===== config.mk =====
export PLATFORM = asap7
export DESIGN_NAME = gpg_spi_arbiter
export DESIGN_NICKNAME = d
export VERILOG_FILES = /design/src/rtl/gpg_spi_arbiter.sv
export SDC_FILE = /design/constraint.sdc
export NUM_CORES = 1
export LEC_CHECK = 0
export BUFFER_PORTS_ARGS = -buffer_cell BUFx2_ASAP7_75t_R
export CAP_MARGIN = 20
export CELL_PAD_IN_SITES_DETAIL_PLACEMENT = 1
export CELL_PAD_IN_SITES_GLOBAL_PLACEMENT = 1
export CORE_ASPECT_RATIO = 0.5
export CORE_MARGIN = 1.5
export CORE_UTILIZATION = 40
export CORNER = BC
export CTS_CLUSTER_DIAMETER = 8
export CTS_CLUSTER_SIZE = 30
export DETAILED_ROUTE_END_ITERATION = 12
export GPL_TIMING_DRIVEN = 1
export HOLD_SLACK_MARGIN = 3.0
export PLACE_DENSITY = 0.83
export SYNTH_ARGS = -nofsm -noshare
export SYNTH_HDL_FRONTEND = slang
export SYNTH_SLANG_ARGS = --single-unit
export TNS_END_PERCENT = 10

===== constraint.sdc =====
# times in ps, capacitances in fF
create_clock -name clk -period 650 [get_ports clk]
set_input_delay 0 -clock clk [delete_from_list [all_inputs] [get_ports clk]]
set_output_delay 0 -clock clk [all_outputs]
set_load 2 [all_outputs]

===== src/rtl/gpg_spi_arbiter.sv =====
`default_nettype none
// ============================================================================
//  Module   : gpg_spi_arbiter
//  Purpose  : Two-requester round-robin arbiter that turns a captured
//             (cmd, port, value) request into a 5-byte GoPiGo3 SPI frame
//             ADDR, cmd, port, val[15:8], val[7:0]. Each byte is handed to
//             an external SPI byte master through spi_start/spi_data, and
//             the block waits for that master's spi_busy to rise and fall.
//             Slave select is framed by a setup and a hold interval. A busy
//             line that never rises aborts the frame.
//  Ports    : clk, rst          - clock, synchronous active-high reset
//             req/cmd/port/val  - requester 0 and 1 inputs
//             ack0, ack1, err   - one-cycle completion / abort pulses
//             gnt, active       - granted requester, frame in progress
//             ssbar             - SPI slave select (active low)
//             spi_start/data    - byte-send handshake to the SPI master
//             spi_busy          - SPI byte master busy
//  Revision : 1.0 - initial release
// ============================================================================
module gpg_spi_arbiter #(
  parameter logic [7:0] ADDR        = 8'h08,
  parameter int         STARTUP_CYC = 500,
  parameter int         SS_SETUP    = 64,
  parameter int         SS_HOLD     = 12,
  parameter int         BUSY_TO     = 255
) (
  input  logic        clk,
  input  logic        rst,
  input  logic        req0,
  input  logic [7:0]  cmd0,
  input  logic [7:0]  port0,
  input  logic [15:0] val0,
  input  logic        req1,
  input  logic [7:0]  cmd1,
  input  logic [7:0]  port1,
  input  logic [15:0] val1,
  output logic        ack0,
  output logic        ack1,
  output logic        err,
  output logic        gnt,
  output logic        active,
  output logic        ssbar,
  output logic        spi_start,
  output logic [7:0]  spi_data,
  input  logic        spi_busy
);

  typedef enum logic [2:0] {
    ST_IDLE      = 3'd0,
    ST_SETUP     = 3'd1,
    ST_SEND      = 3'd2,
    ST_WAIT_BUSY = 3'd3,
    ST_WAIT_DONE = 3'd4,
    ST_HOLD      = 3'd5,
    ST_ABORT     = 3'd6
  } state_t;

  // Startup counter runs 0 .. STARTUP_CYC-1 and then parks.
  localparam int c_su_w = (STARTUP_CYC > 1) ? $clog2(STARTUP_CYC) : 1;
  localparam logic [c_su_w-1:0] c_su_last = c_su_w'(STARTUP_CYC - 1);
  localparam logic [c_su_w-1:0] c_su_one  = c_su_w'(1);

  // One shared interval counter serves SETUP, HOLD and the busy timeout.
  localparam int c_cnt_max = (SS_SETUP > SS_HOLD)
                             ? ((SS_SETUP > BUSY_TO) ? SS_SETUP : BUSY_TO)
                             : ((SS_HOLD  > BUSY_TO) ? SS_HOLD  : BUSY_TO);
  localparam int c_cnt_w = (c_cnt_max > 1) ? $clog2(c_cnt_max) : 1;
  localparam logic [c_cnt_w-1:0] c_setup_last = c_cnt_w'(SS_SETUP - 1);
  localparam logic [c_cnt_w-1:0] c_hold_last  = c_cnt_w'(SS_HOLD - 1);
  localparam logic [c_cnt_w-1:0] c_busy_last  = c_cnt_w'(BUSY_TO - 1);
  localparam logic [c_cnt_w-1:0] c_cnt_one    = c_cnt_w'(1);

  state_t              state_q, state_d;
  logic [c_su_w-1:0]   su_cnt_q, su_cnt_d;
  logic [c_cnt_w-1:0]  cnt_q, cnt_d;
  logic [2:0]          idx_q, idx_d;
  logic [7:0]          cmd_q, cmd_d;
  logic [7:0]          port_q, port_d;
  logic [15:0]         val_q, val_d;
  logic                gnt_q, gnt_d;
  logic                last_q, last_d;
  logic                ssbar_q, ssbar_d;
  logic                spi_start_q, spi_start_d;
  logic [7:0]          spi_data_q, spi_data_d;
  logic                ack0_q, ack0_d;
  logic                ack1_q, ack1_d;
  logic                err_q, err_d;
  logic                active_q, active_d;

  logic                su_done;
  logic                win;
  logic [7:0]          byte_sel;

  assign su_done = (su_cnt_q == c_su_last);
  // On a tie the requester that was not served last wins; otherwise the
  // only active requester wins.
  assign win     = (req0 & req1) ? ~last_q : req1;

  always_comb begin
    state_d  = state_q;
    su_cnt_d = su_cnt_q;
    cnt_d    = cnt_q;
    idx_d    = idx_q;
    cmd_d    = cmd_q;
    port_d   = port_q;
    val_d    = val_q;
    gnt_d    = gnt_q;
    last_d   = last_q;
    ack0_d   = 1'b0;
    ack1_d   = 1'b0;
    err_d    = 1'b0;
    byte_sel = 8'h00;

    if (!su_done) begin
      su_cnt_d = su_cnt_q + c_su_one;
    end

    case (state_q)
      ST_IDLE: begin
        idx_d = 3'd0;
        cnt_d = '0;
        if (su_done && (req0 | req1)) begin
          gnt_d   = win;
          last_d  = win;
          cmd_d   = win ? cmd1  : cmd0;
          port_d  = win ? port1 : port0;
          val_d   = win ? val1  : val0;
          state_d = ST_SETUP;
        end
      end
      ST_SETUP: begin
        if (cnt_q == c_setup_last) begin
          cnt_d   = '0;
          state_d = ST_SEND;
        end else begin
          cnt_d = cnt_q + c_cnt_one;
        end
      end
      ST_SEND: begin
        cnt_d   = '0;
        state_d = ST_WAIT_BUSY;
      end
      ST_WAIT_BUSY: begin
        // Busy is checked as a level, so a master that is already busy in
        // the SEND cycle is accepted on the first WAIT_BUSY cycle.
        if (spi_busy) begin
          state_d = ST_WAIT_DONE;
        end else if (cnt_q == c_busy_last) begin
          state_d = ST_ABORT;
          err_d   = 1'b1;
          ack0_d  = ~gnt_q;
          ack1_d  = gnt_q;
        end else begin
          cnt_d = cnt_q + c_cnt_one;
        end
      end
      ST_WAIT_DONE: begin
        if (!spi_busy) begin
          if (idx_q < 3'd4) begin
            idx_d   = idx_q + 3'd1;
            state_d = ST_SEND;
          end else begin
            idx_d   = 3'd0;
            cnt_d   = '0;
            state_d = ST_HOLD;
          end
        end
      end
      ST_HOLD: begin
        if (cnt_q == c_hold_last) begin
          cnt_d   = '0;
          state_d = ST_IDLE;
          ack0_d  = ~gnt_q;
          ack1_d  = gnt_q;
        end else begin
          cnt_d = cnt_q + c_cnt_one;
        end
      end
      ST_ABORT: begin
        idx_d   = 3'd0;
        cnt_d   = '0;
        state_d = ST_IDLE;
      end
      default: begin
        idx_d   = 3'd0;
        cnt_d   = '0;
        state_d = ST_IDLE;
      end
    endcase

    // Byte selected by the index the next state will use; only driven out
    // while a SEND cycle is coming up.
    case (idx_d)
      3'd0:    byte_sel = ADDR;
      3'd1:    byte_sel = cmd_q;
      3'd2:    byte_sel = port_q;
      3'd3:    byte_sel = val_q[15:8];
      3'd4:    byte_sel = val_q[7:0];
      default: byte_sel = 8'h00;
    endcase

    // Outputs are decoded from the next state so the registered versions
    // line up exactly with the registered state.
    ssbar_d     = (state_d == ST_IDLE) || (state_d == ST_ABORT);
    spi_start_d = (state_d == ST_SEND);
    spi_data_d  = spi_start_d ? byte_sel : 8'h00;
    active_d    = (state_d != ST_IDLE);
  end

  always_ff @(posedge clk) begin
    if (rst) begin
      state_q     <= ST_IDLE;
      su_cnt_q    <= '0;
      cnt_q       <= '0;
      idx_q       <= 3'd0;
      cmd_q       <= 8'h00;
      port_q      <= 8'h00;
      val_q       <= 16'h0000;
      gnt_q       <= 1'b0;
      last_q      <= 1'b1;  // requester 0 wins the first tie
      ssbar_q     <= 1'b1;
      spi_start_q <= 1'b0;
      spi_data_q  <= 8'h00;
      ack0_q      <= 1'b0;
      ack1_q      <= 1'b0;
      err_q       <= 1'b0;
      active_q    <= 1'b0;
    end else begin
      state_q     <= state_d;
      su_cnt_q    <= su_cnt_d;
      cnt_q       <= cnt_d;
      idx_q       <= idx_d;
      cmd_q       <= cmd_d;
      port_q      <= port_d;
      val_q       <= val_d;
      gnt_q       <= gnt_d;
      last_q      <= last_d;
      ssbar_q     <= ssbar_d;
      spi_start_q <= spi_start_d;
      spi_data_q  <= spi_data_d;
      ack0_q      <= ack0_d;
      ack1_q      <= ack1_d;
      err_q       <= err_d;
      active_q    <= active_d;
    end
  end

  assign ack0      = ack0_q;
  assign ack1      = ack1_q;
  assign err       = err_q;
  assign gnt       = gnt_q;
  assign active    = active_q;
  assign ssbar     = ssbar_q;
  assign spi_start = spi_start_q;
  assign spi_data  = spi_data_q;

endmodule
`default_nettype wire


==> results of run 1 <==
## kinds of logic (layout without fill, tap and decap cells)
group | Yosys count | after routing | synth area share, %
flip-flops | 71 | 71 | 37.70
AND/OR/NAND/NOR | 134 | 134 | 22.64
buffers and inverters | 82 | 253 | 8.176
XOR/XNOR | 4 | 4 | 1.168
AO/OA/AOI/OAI | 151 | 151 | 30.32
## metal layers
| metal | GRT usage, % | routed length (um) | share of wire (%) | vias up |
|---|---|---|---|---|
| M6 | 0 | 0 | 0 | 0 |
| M4 | 2.507 | 114 | 8.0 | 78 |
| M5 | 3.129 | 84 | 5.9 | 0 |
| M2 | 16.09 | 509 | 36 | 2490 |
| M7 | 0 | 0 | 0 | - |
| M3 | 16.55 | 712 | 50 | 263 |
| M1 | - | - | - | 1882 |
## layout make-up
| class | count | area share (%) |
|---|---|---|
| multi-input combinational | 289 | 42.74 |
| sequential | 71 | 29.76 |
| timing repair buffer | 186 | 19.49 |
| inverter | 52 | 3.270 |
| tap | 60 | 2.515 |
| clock buffer | 10 | 1.656 |
| clock inverter | 5 | 0.5659 |
## worst paths after layout
path | from | endpoint | slack [ps] | cells past startpoint
worst min-delay path | spi_busy | ssbar$_SDFF_PP1_ | 5 | 5
worst max register to register | su_cnt_q[0]$_SDFFE_PP0N_ | port_q[6]$_SDFFE_PP0P_ | 312 | 5
worst min register to register | gnt$_SDFFE_PP0P_ | ack0$_SDFF_PP0_ | 48 | 1
worst max-delay path | su_cnt_q[0]$_SDFFE_PP0N_ | port_q[6]$_SDFFE_PP0P_ | 312 | 5
## cell usage after synthesis, drive strengths merged, types with 8 or more instances
cell type	number
AND2	46
AND3	16
AO21	61
AO222	9
BUF	30
DFFHQN	71
INV	52
NAND2	19
NOR2	16
OA21	21
OA211	38
OAI21	8
OR3	15
## stage by stage
step	area (um^2)	hold slack, ps	std cells	total power [mW]	setup slack, ps
6_report	69.56	4.820	673	0.3306	312.0
3_5_place_dp	60.51	14.52	555	0.2103	320.5
3_3_place_gp	60.51	14.39	555	0.2100	325.2
4_1_cts	69.56	3.863	673	0.3301	322.1
5_1_grt	69.56	3.932	673	0.3384	302.2
2_1_floorplan	54.92	12.36	442	0.1997	425.3
## worst reg2reg max path, delay by kind of cell (launching register included)
family          cells  stage delay [ps]
simple gates        4              257
flops               1               50
compound gates      1               24
## flip-flops by register name, indices dropped and copies added, names as in the netlist
register,cells
ack1,1
gnt,1
active,1
idx_q,3
ack0,1
ssbar,1
su_cnt_q,9
err,1
cnt_q,8
port_q,8
spi_start,1
spi_data,8
last_q,1
state_q,3
cmd_q,8
val_q,16
## power groups by stage
stage | Combinational (mW) | Sequential [mW] | Clock (mW)
2_1_floorplan | 0.0261 | 0.174 | 0
3_3_place_gp | 0.0358 | 0.174 | 0
3_5_place_dp | 0.0361 | 0.174 | 0
4_1_cts | 0.0515 | 0.168 | 0.111
5_1_grt | 0.0548 | 0.168 | 0.116
6_report | 0.0525 | 0.168 | 0.110
## placed cells by master (no fill, tap or decap), drive strengths merged
| cell | netlist | layout |
|---|---|---|
| AOI21 | 3 | 3 |
| AO221 | 2 | 2 |
| OAI21 | 8 | 8 |
| OA31 | 3 | 3 |
| OR2 | 3 | 3 |
| OR3 | 15 | 15 |
| OR4 | 5 | 5 |
| INV | 52 | 57 |
| AND5 | 1 | 1 |
| BUF | 30 | 196 |
| AND2 | 46 | 46 |
| OR5 | 4 | 4 |
| NOR3 | 3 | 3 |
| NOR2 | 16 | 16 |
| AND4 | 5 | 5 |
| AO211 | 1 | 1 |
| NAND3 | 1 | 1 |
| AO21 | 61 | 61 |
| XOR2 | 4 | 4 |
| NAND2 | 19 | 19 |
| AOI211 | 2 | 2 |
| AO32 | 3 | 3 |
| AO222 | 9 | 9 |
| OA211 | 38 | 38 |
| OA21 | 21 | 21 |
| AND3 | 16 | 16 |
| DFFHQN | 71 | 71 |
## repair_timing
item,CTS,global route
hold endpoints to repair,39,0
endpoints found under the setup margin,0,0
hold buffers,103,0
==> results.cfg, run 1 <==
[drt]
dr.pass1.iters = 4
vias = 4713
dr.first_iter.drc_count = 118
drtAntennaViolNets = 0
vias_per_cell = 7.003
drt-total-wl_um = 1420
drc = 0
wl_per_cell_um = 2.110

[clocking]
numClockSinks = 71
cts_resized = 0
cts_made_buffers = 9
clk_pin_slew_ps = 18
tritoncts = done
post-cts-setup-buffer-count = 0
root_buffer = BUFx4
cts_max_path_buffers = 2
insertion_delay_ps = 47
cts_max_level = 3

[cells_and_area]
nFillCells = 969
finish.utilization_pct = 51.97
nNetsFinal = 678
multi_input_area_um2 = 29.73
regArea_um2 = 20.70
diodes = 0
area_delta_synth_final_pct = 26.65
drive_above_1_share_pct = 53.83

[worst_setup_path]
path_class = reg -> reg
crit_buf_inv = 0
critPathCaptureType = register
crit_chain = OR4x1 > NOR3x1 > NAND2x1 > NAND2x1 > OA211x2
cp-start-kind = register
worstPathMaxFanout = 39
crit_arrival_ps = 376
critPathTopFamily = simple AND/OR/NAND/NOR gates
crit_top_cell = NAND2x1
required_ps = 688
cpPeakStageDelay_ps = 110
crit_path_top_delay_cell = NAND2x1

[timing]
fin_crit_ps = 338.0
maxSlewHeadroom_pct = 29.53
max_clock_freq_mhz = 2958
hold_violations = 0
worstMarginPinSlew_ps = 225.5
min_period_over_period_pct = 52.00
slew_violations = 0
setup_violations = 0
setup-tns-final_ps = 0
skew_ps = 3.016
rsz0062_at_grt = false

[yosys]
ys_warn_count = 1
syn-cell-area_um2 = 54.92
yosysSeqAreaShare_pct = 37.70
synth_ff_type = DFFHQNx1
yosys.area.top_type = DFFHQNx1
ys_types = 32
syn_nets = 511
avgSynthCellArea_um2 = 0.1243
synthTopCellsByArea = DFFHQNx1 38%, AO21x1 9.7%, OA211x2 8.1%
yosysTopAreaCellShare_pct = 37.70
ys_ff_latch = 71
async_reset_ff_share_pct = 0
netlist_instances = 442

[floorplanning]
rows = 30
die-area_um2 = 220.9
core_area_um2 = 133.8
ioPinCount = 84
start_util_pct = 41.04
fp.dieW_um = 19.57
die_h_um = 11.29

[run]
maxCapViolCount = 0

[pwr]
pwr-share-comb_pct = 15.9
peakVddDrop_uv = 1568
leakagePower_nw = 45.46
p_switching_uw = 85.60
p_int_uw = 245.0
power_density_nw_per_um2 = 4753
power.share.clock_pct = 33.3
sw_frac_of_total_pct = 25.89
p_seq_share_pct = 50.8

[place]
port_buffers = 83
hpwl_um = 887.9
place_congestion = 0.5353

[grt]
grt_pass1_vias = 4681
grt_pass1_wl_um = 2252
grt-ovfl-total = 0
grt_usage_pct = 7.885
grt_max_degree = 52

[outcome]
status = finished, final reports clean

[hold_path]
min-delay-path-class = in -> reg
Power figures use the tool's default switching activity.
==> inputs of run 2 (changes only) <==
==> constraint.sdc (replaced) <==
# times in ps, capacitances in fF
create_clock -name clk -period 327 [get_ports clk]
set_input_delay 0 -clock clk [delete_from_list [all_inputs] [get_ports clk]]
set_output_delay 0 -clock clk [all_outputs]
set_load 2 [all_outputs]
==> run 2 against run 1 <==
  * Core utilization is 0.76 points higher
  * Non-clock buffer count is 3 higher
  * Flip-flop and latch count did not move
  * Die area stayed put
  * Clock skew shrank 0.093 ps
  * Setup slack worse by 240 ps
  * Fmax rose by 31%
  * Critical endpoint is now spi_data[2]$_SDFF_PP0_
  * Largest power group unchanged
==> results.cfg, run 2 (synthesized netlist as in run 1, its figures left out) <==
[floorplanning]
fp.dieW_um = 19.57
ioPinCount = 84
rows = 30
die-area_um2 = 220.9
die_h_um = 11.29
core_area_um2 = 133.8
start_util_pct = 41.04

[pwr]
pwr-share-comb_pct = 14.1
power_density_nw_per_um2 = 10460
p_switching_uw = 170.6
peakVddDrop_uv = 2993
power.total_uw = 738.3
p_seq_share_pct = 45.2
sw_frac_of_total_pct = 23.10
leakagePower_nw = 46.60
power.share.clock_pct = 40.6
p_int_uw = 567.7

[clocking]
cts_max_level = 3
cts_resized = 0
clk_pin_slew_ps = 17
tritoncts = done
root_buffer = BUFx4
cts_max_path_buffers = 2
numClockSinks = 71
insertion_delay_ps = 48
cts_made_buffers = 9

[cells_and_area]
top_register = val_q
diodes = 0
finalInstanceArea_um2 = 70.58
largest_register_ffs = 16
layout_commonest_cell = BUFx2
nNetsFinal = 681
final_cell_mix = 187 x BUFx2, 71 x DFFHQNx1, 61 x AO21x1
drive_above_1_share_pct = 54.13
fin_cells = 677
largestRegisters = val_q (16), su_cnt_q (9)
finish.utilization_pct = 52.73
area_delta_synth_final_pct = 28.51

[timing]
fin_crit_ps = 257.2
hold_violations = 0
setup_violations = 0
rsz0062_at_grt = false
worstMarginPinSlew_ps = 171.5
maxSlewHeadroom_pct = 46.42
skew_ps = 2.922
slew_violations = 0
min_period_over_period_pct = 78.66
max_clock_freq_mhz = 3888
setup-tns-final_ps = 0

[worst_setup_path]
cpPeakStageDelay_ps = 70
cp-start-kind = register
required_ps = 367
path_class = reg -> reg
crit_arrival_ps = 298
critPathCaptureType = register
worstPathMaxFanout = 15
crit_path_top_delay_cell = DFFHQNx1
crit_chain = NAND2x1 > OR4x1 > AND2x2 > OR5x1 > NOR2x1 > OA21x2

[drt]
vias = 4741
dr.first_iter.drc_count = 65
vias_per_cell = 7.003
drtAntennaViolNets = 0
wl_per_cell_um = 2.158
drt-total-wl_um = 1461
dr.pass1.iters = 4
drc = 0

[grt]
grt_max_degree = 40
grt_pass1_wl_um = 2333
grt-ovfl-total = 0
grt_usage_pct = 8.255
grt_pass1_vias = 4839

[outcome]
status = finished, final reports clean

[place]
place_congestion = 0.5407
port_buffers = 83
place_area_um2 = 60.77
hpwl_um = 898.5
dpl.cell_count = 558

[hold_path]
min-delay-path-class = in -> reg

[run]
maxCapViolCount = 0
[run 2: changes by cell type in the layout (fill, tap and decap cells not counted), sizes merged]
cell / delta
INV: -3
BUF: +7
[run 2: cell type report]
| type | instances | area, um^2 |
|---|---|---|
| Multi-Input combinational cell | 289 | 29.73 |
| Timing Repair Buffer | 189 | 13.82 |
| Clock inverter | 2 | 0.1750 |
| Inverter | 52 | 2.274 |
| Clock buffer | 14 | 2.129 |
| Sequential cell | 71 | 20.70 |
| Fill cell | 989 | 63.26 |
| Tap cell | 60 | 1.750 |
[run 2: power groups by stage]
stage	combinational, mW	clock (mW)	sequential, mW
finish	0.104	0.300	0.334
global route	0.109	0.311	0.334
CTS	0.102	0.302	0.334
detailed placement	0.0717	0	0.346
global placement	0.0711	0	0.346
floorplan	0.0519	0	0.345
[run 2: layer usage]
metal	wire [um]	GRT usage [%]
M5	96	3.529
M6	0	0
M7	0	0
M3	722	17.40
M2	522	16.39
M4	120	2.787
[run 2: path summary, 6_finish.rpt]
kind,slack (ps),endpoint,depth (start not counted),from
setup / recovery,70,spi_data[2]$_SDFF_PP0_,6,state_q[1]$_SDFF_PP0_
hold / removal,5,ssbar$_SDFF_PP1_,5,spi_busy
setup reg to reg,70,spi_data[2]$_SDFF_PP0_,6,state_q[1]$_SDFF_PP0_
hold reg to reg,46,ack0$_SDFF_PP0_,1,gnt$_SDFFE_PP0P_
[run 2: timing repair]
item | in CTS | in global routing
hold buffers | 103 | 0
setup buffers | 0 | 0
endpoints found under the hold margin | 39 | 0
[run 2: critical path: cells and delay by family, from the launching register on]
kind               cells  cell delay (ps)
and+or+nand+nor        5              156
DFF                    1               70
AOI/OAI and AO/OA      1               18
[run 2: through the flow]
step	setup WS, ps	hold slack [ps]
3_5_place_dp	71.45	14.92
6_report	69.77	5.463
5_1_grt	63.72	5.213
3_3_place_gp	76.94	14.91
4_1_cts	74.47	3.826
2_1_floorplan	102.3	12.36
==> inputs of run 3 (changes only) <==
--- a/config.mk
+++ b/config.mk
@@ -5,6 +5,7 @@
 export SDC_FILE = /design/constraint.sdc
 export NUM_CORES = 1
 export LEC_CHECK = 0
+export ABC_AREA = 1
 export BUFFER_PORTS_ARGS = -buffer_cell BUFx2_ASAP7_75t_R
 export CAP_MARGIN = 20
 export CELL_PAD_IN_SITES_DETAIL_PLACEMENT = 1
@@ -18,7 +19,7 @@
 export DETAILED_ROUTE_END_ITERATION = 12
 export GPL_TIMING_DRIVEN = 1
 export HOLD_SLACK_MARGIN = 3.0
-export PLACE_DENSITY = 0.83
+export PLACE_DENSITY = 0.85
 export SYNTH_ARGS = -nofsm -noshare
 export SYNTH_HDL_FRONTEND = slang
 export SYNTH_SLANG_ARGS = --single-unit
==> constraint.sdc (replaced) <==
# times in ps, capacitances in fF
create_clock -name clk -period 225 [get_ports clk]
set_input_delay 0 -clock clk [delete_from_list [all_inputs] [get_ports clk]]
set_output_delay 0 -clock clk [all_outputs]
set_load 2 [all_outputs]
==> run 3 against run 2 <==
  * Flip-flop and latch count unchanged
  * Worst hold slack worse by 1.3 ps
  * Cell count increased by 10%
  * Register-to-register slack lost 63 ps
  * Combinational power grew 8%
  * Final area up 9.4%
  * Highest routed layer unchanged
==> results.cfg, run 3 <==
[cells_and_area]
largest_register_ffs = 16
largestRegisters = val_q (16), su_cnt_q (9)
finalInstanceArea_um2 = 77.24
final_cell_mix = 153 x BUFx2, 84 x NOR2x1, 75 x AND2x2
nNetsFinal = 748
area_delta_synth_final_pct = 22.55
drive_above_1_share_pct = 42.38
finish.utilization_pct = 50.48
top_register = val_q
diodes = 0
layout_commonest_cell = BUFx2

[yosys]
syn_nets = 591
synth_ff_type = DFFHQNx1
yosysTopAreaCellShare_pct = 32.85
syn-cell-area_um2 = 63.03
ys_warn_count = 1
ys_types = 29
yosysSeqAreaShare_pct = 32.85
yosys-top-cells-count = 84 x NOR2x1, 75 x AND2x2, 74 x AO21x1
synth_most_common_cell = NOR2x1
synthTopCellsByArea = DFFHQNx1 33%, NOR2x1 12%, AND2x2 10%
ys_ff_latch = 71
avgSynthCellArea_um2 = 0.1207
netlist_instances = 522
async_reset_ff_share_pct = 0
yosys.area.top_type = DFFHQNx1

[timing]
min_period_over_period_pct = 96.77
worstMarginPinSlew_ps = 73.42
maxSlewHeadroom_pct = 77.06
skew_ps = 2.958
holdWs_ps = 4.121
setup-tns-final_ps = 0
slew_violations = 0
max_clock_freq_mhz = 4593
setup_violations = 0
hold_violations = 0
fin_crit_ps = 217.7

[clocking]
cts_max_level = 3
insertion_delay_ps = 47
tritoncts = done
root_buffer = BUFx4
numClockSinks = 71
cts_made_buffers = 9
cts_max_path_buffers = 2
clk_pin_slew_ps = 17
post-cts-setup-buffer-count = 0

[worst_setup_path]
crit_chain = INVx2 > NAND2x2 > AOI21x1 > OAI21x1 > BUFx6f > AO21x1 > NAND2x2 > AOI21x1
crit_arrival_ps = 253
reg2reg_to = spi_data[6]$_SDFF_PP0_
cpPeakStageDelay_ps = 55
reg2reg_slack_ps = 7
crit_path_top_delay_cell = DFFHQNx2
cp-start-kind = register
required_ps = 260
rr_worst_depth = 8
path_class = reg -> reg
worstPathMaxFanout = 10
critPathCaptureType = register
worstReg2RegStart = state_q[1]$_SDFF_PP0_

[place]
port_buffers = 83
place_congestion = 0.5330
hpwl_um = 1022
place_area_um2 = 70.71

[pwr]
power_density_nw_per_um2 = 11630
peakVddDrop_uv = 2710
leakagePower_nw = 49.03
power.total_uw = 898.2

[floorplanning]
start_util_pct = 41.19
fp.dieW_um = 20.75
ioPinCount = 84
die-area_um2 = 246.5
core_area_um2 = 153.0
rows = 32
die_h_um = 11.88

[drt]
drt-total-wl_um = 1467
vias = 4790
dr.pass1.iters = 4
wl_m4_um = 74
vias_per_cell = 6.421
m3WireLength_um = 733
wl_per_cell_um = 1.966
drt-m2-wl_um = 565
drtAntennaViolNets = 0
dr.first_iter.drc_count = 67
drc = 0

[grt]
top_usage_layer = M3
use_m2_pct = 14.94
grt_usage_pct = 7.414
grt_pass1_wl_um = 2351
grt_max_degree = 34
grt-ovfl-total = 0
grt_use_m4_pct = 1.934
grt_pass1_vias = 4902
grt_use_m3_pct = 16.14

[outcome]
status = finished, final reports clean

[hold_path]
whs_path_depth = 5
min_from = cmd1[1]
worstHoldEndpoint = cmd_q[1]$_SDFFE_PP0P_
min-delay-path-class = in -> reg

[run]
maxCapViolCount = 0
==> run 3: changes by cell type after synthesis, moves of 14 or more <==
cell	change
NOR2x1	+68
OA21x2	-14
AOI21x1	+23
OA211x2	-38
AND2x2	+29
NOR3x1	+32
==> run 3: area by class of cell <==
| type | instances | area, um^2 |
|---|---|---|
| Fill cell | 1093 | 75.79 |
| Timing Repair Buffer | 172 | 13.12 |
| Tap cell | 64 | 1.866 |
| Inverter | 53 | 2.391 |
| Multi-Input combinational cell | 372 | 37.66 |
| Sequential cell | 71 | 20.75 |
| Clock buffer | 14 | 1.458 |
==> run 3: worst max-delay path by stage <==
stage | slack (ps) | end | cells past startpoint | start
floorplan | 9 | spi_data[7]$_SDFF_PP0_ | 10 | state_q[0]$_SDFF_PP0_
global placement | 11 | spi_data[4]$_SDFF_PP0_ | 8 | state_q[1]$_SDFF_PP0_
detailed placement | 7 | spi_data[6]$_SDFF_PP0_ | 8 | state_q[1]$_SDFF_PP0_
CTS | 4 | spi_data[6]$_SDFF_PP0_ | 8 | state_q[1]$_SDFF_PP0_
global route | -0.4 | spi_data[4]$_SDFF_PP0_ | 8 | state_q[1]$_SDFF_PP0_
finish | 7 | spi_data[6]$_SDFF_PP0_ | 8 | state_q[1]$_SDFF_PP0_
==> run 3: worst max-delay path, delay by kind of cell (launching register included) <==
kind                   cells  cell delay (ps)
AO/OA/AOI/OAI              4               72
buffers and inverters      2               38
flip-flops                 1               55
AND/OR/NAND/NOR            2               35
==> run 3: repair_timing <==
action,in CTS,in global routing
endpoints found under the hold margin,50,5
hold buffers,64,5
endpoints found under the setup margin,0,8
gates resized for setup,0,3
==> run 3: report_power, final <==
group          total [mW]  switching (mW)  internal [mW]
Sequential          0.478         0.00226          0.476
Combinational       0.112          0.0433         0.0689
Clock               0.308           0.164          0.144
==> run 3: per-layer routing <==
metal	share of wire, %	up-vias
M7	0	-
M6	0	0
M2	39	2550
M4	5.0	83
M1	-	1978
M3	50	179
M5	6.4	0
==> run 3: kinds of logic after synthesis <==
| kind of cell | share of synthesized area [%] |
|---|---|
| AND/OR/NAND/NOR | 38.31 |
| AO/OA/AOI/OAI | 19.96 |
| buffers and inverters | 7.610 |
| flip-flops | 32.85 |
| XOR/XNOR | 1.272 |
==> run 3: per-stage QoR <==
step,worst slack (ps),std cells
2_1_floorplan,9.334,522
3_3_place_gp,10.98,663
3_5_place_dp,6.800,663
4_1_cts,4.464,741
5_1_grt,-0.4003,746
6_report,7.259,746
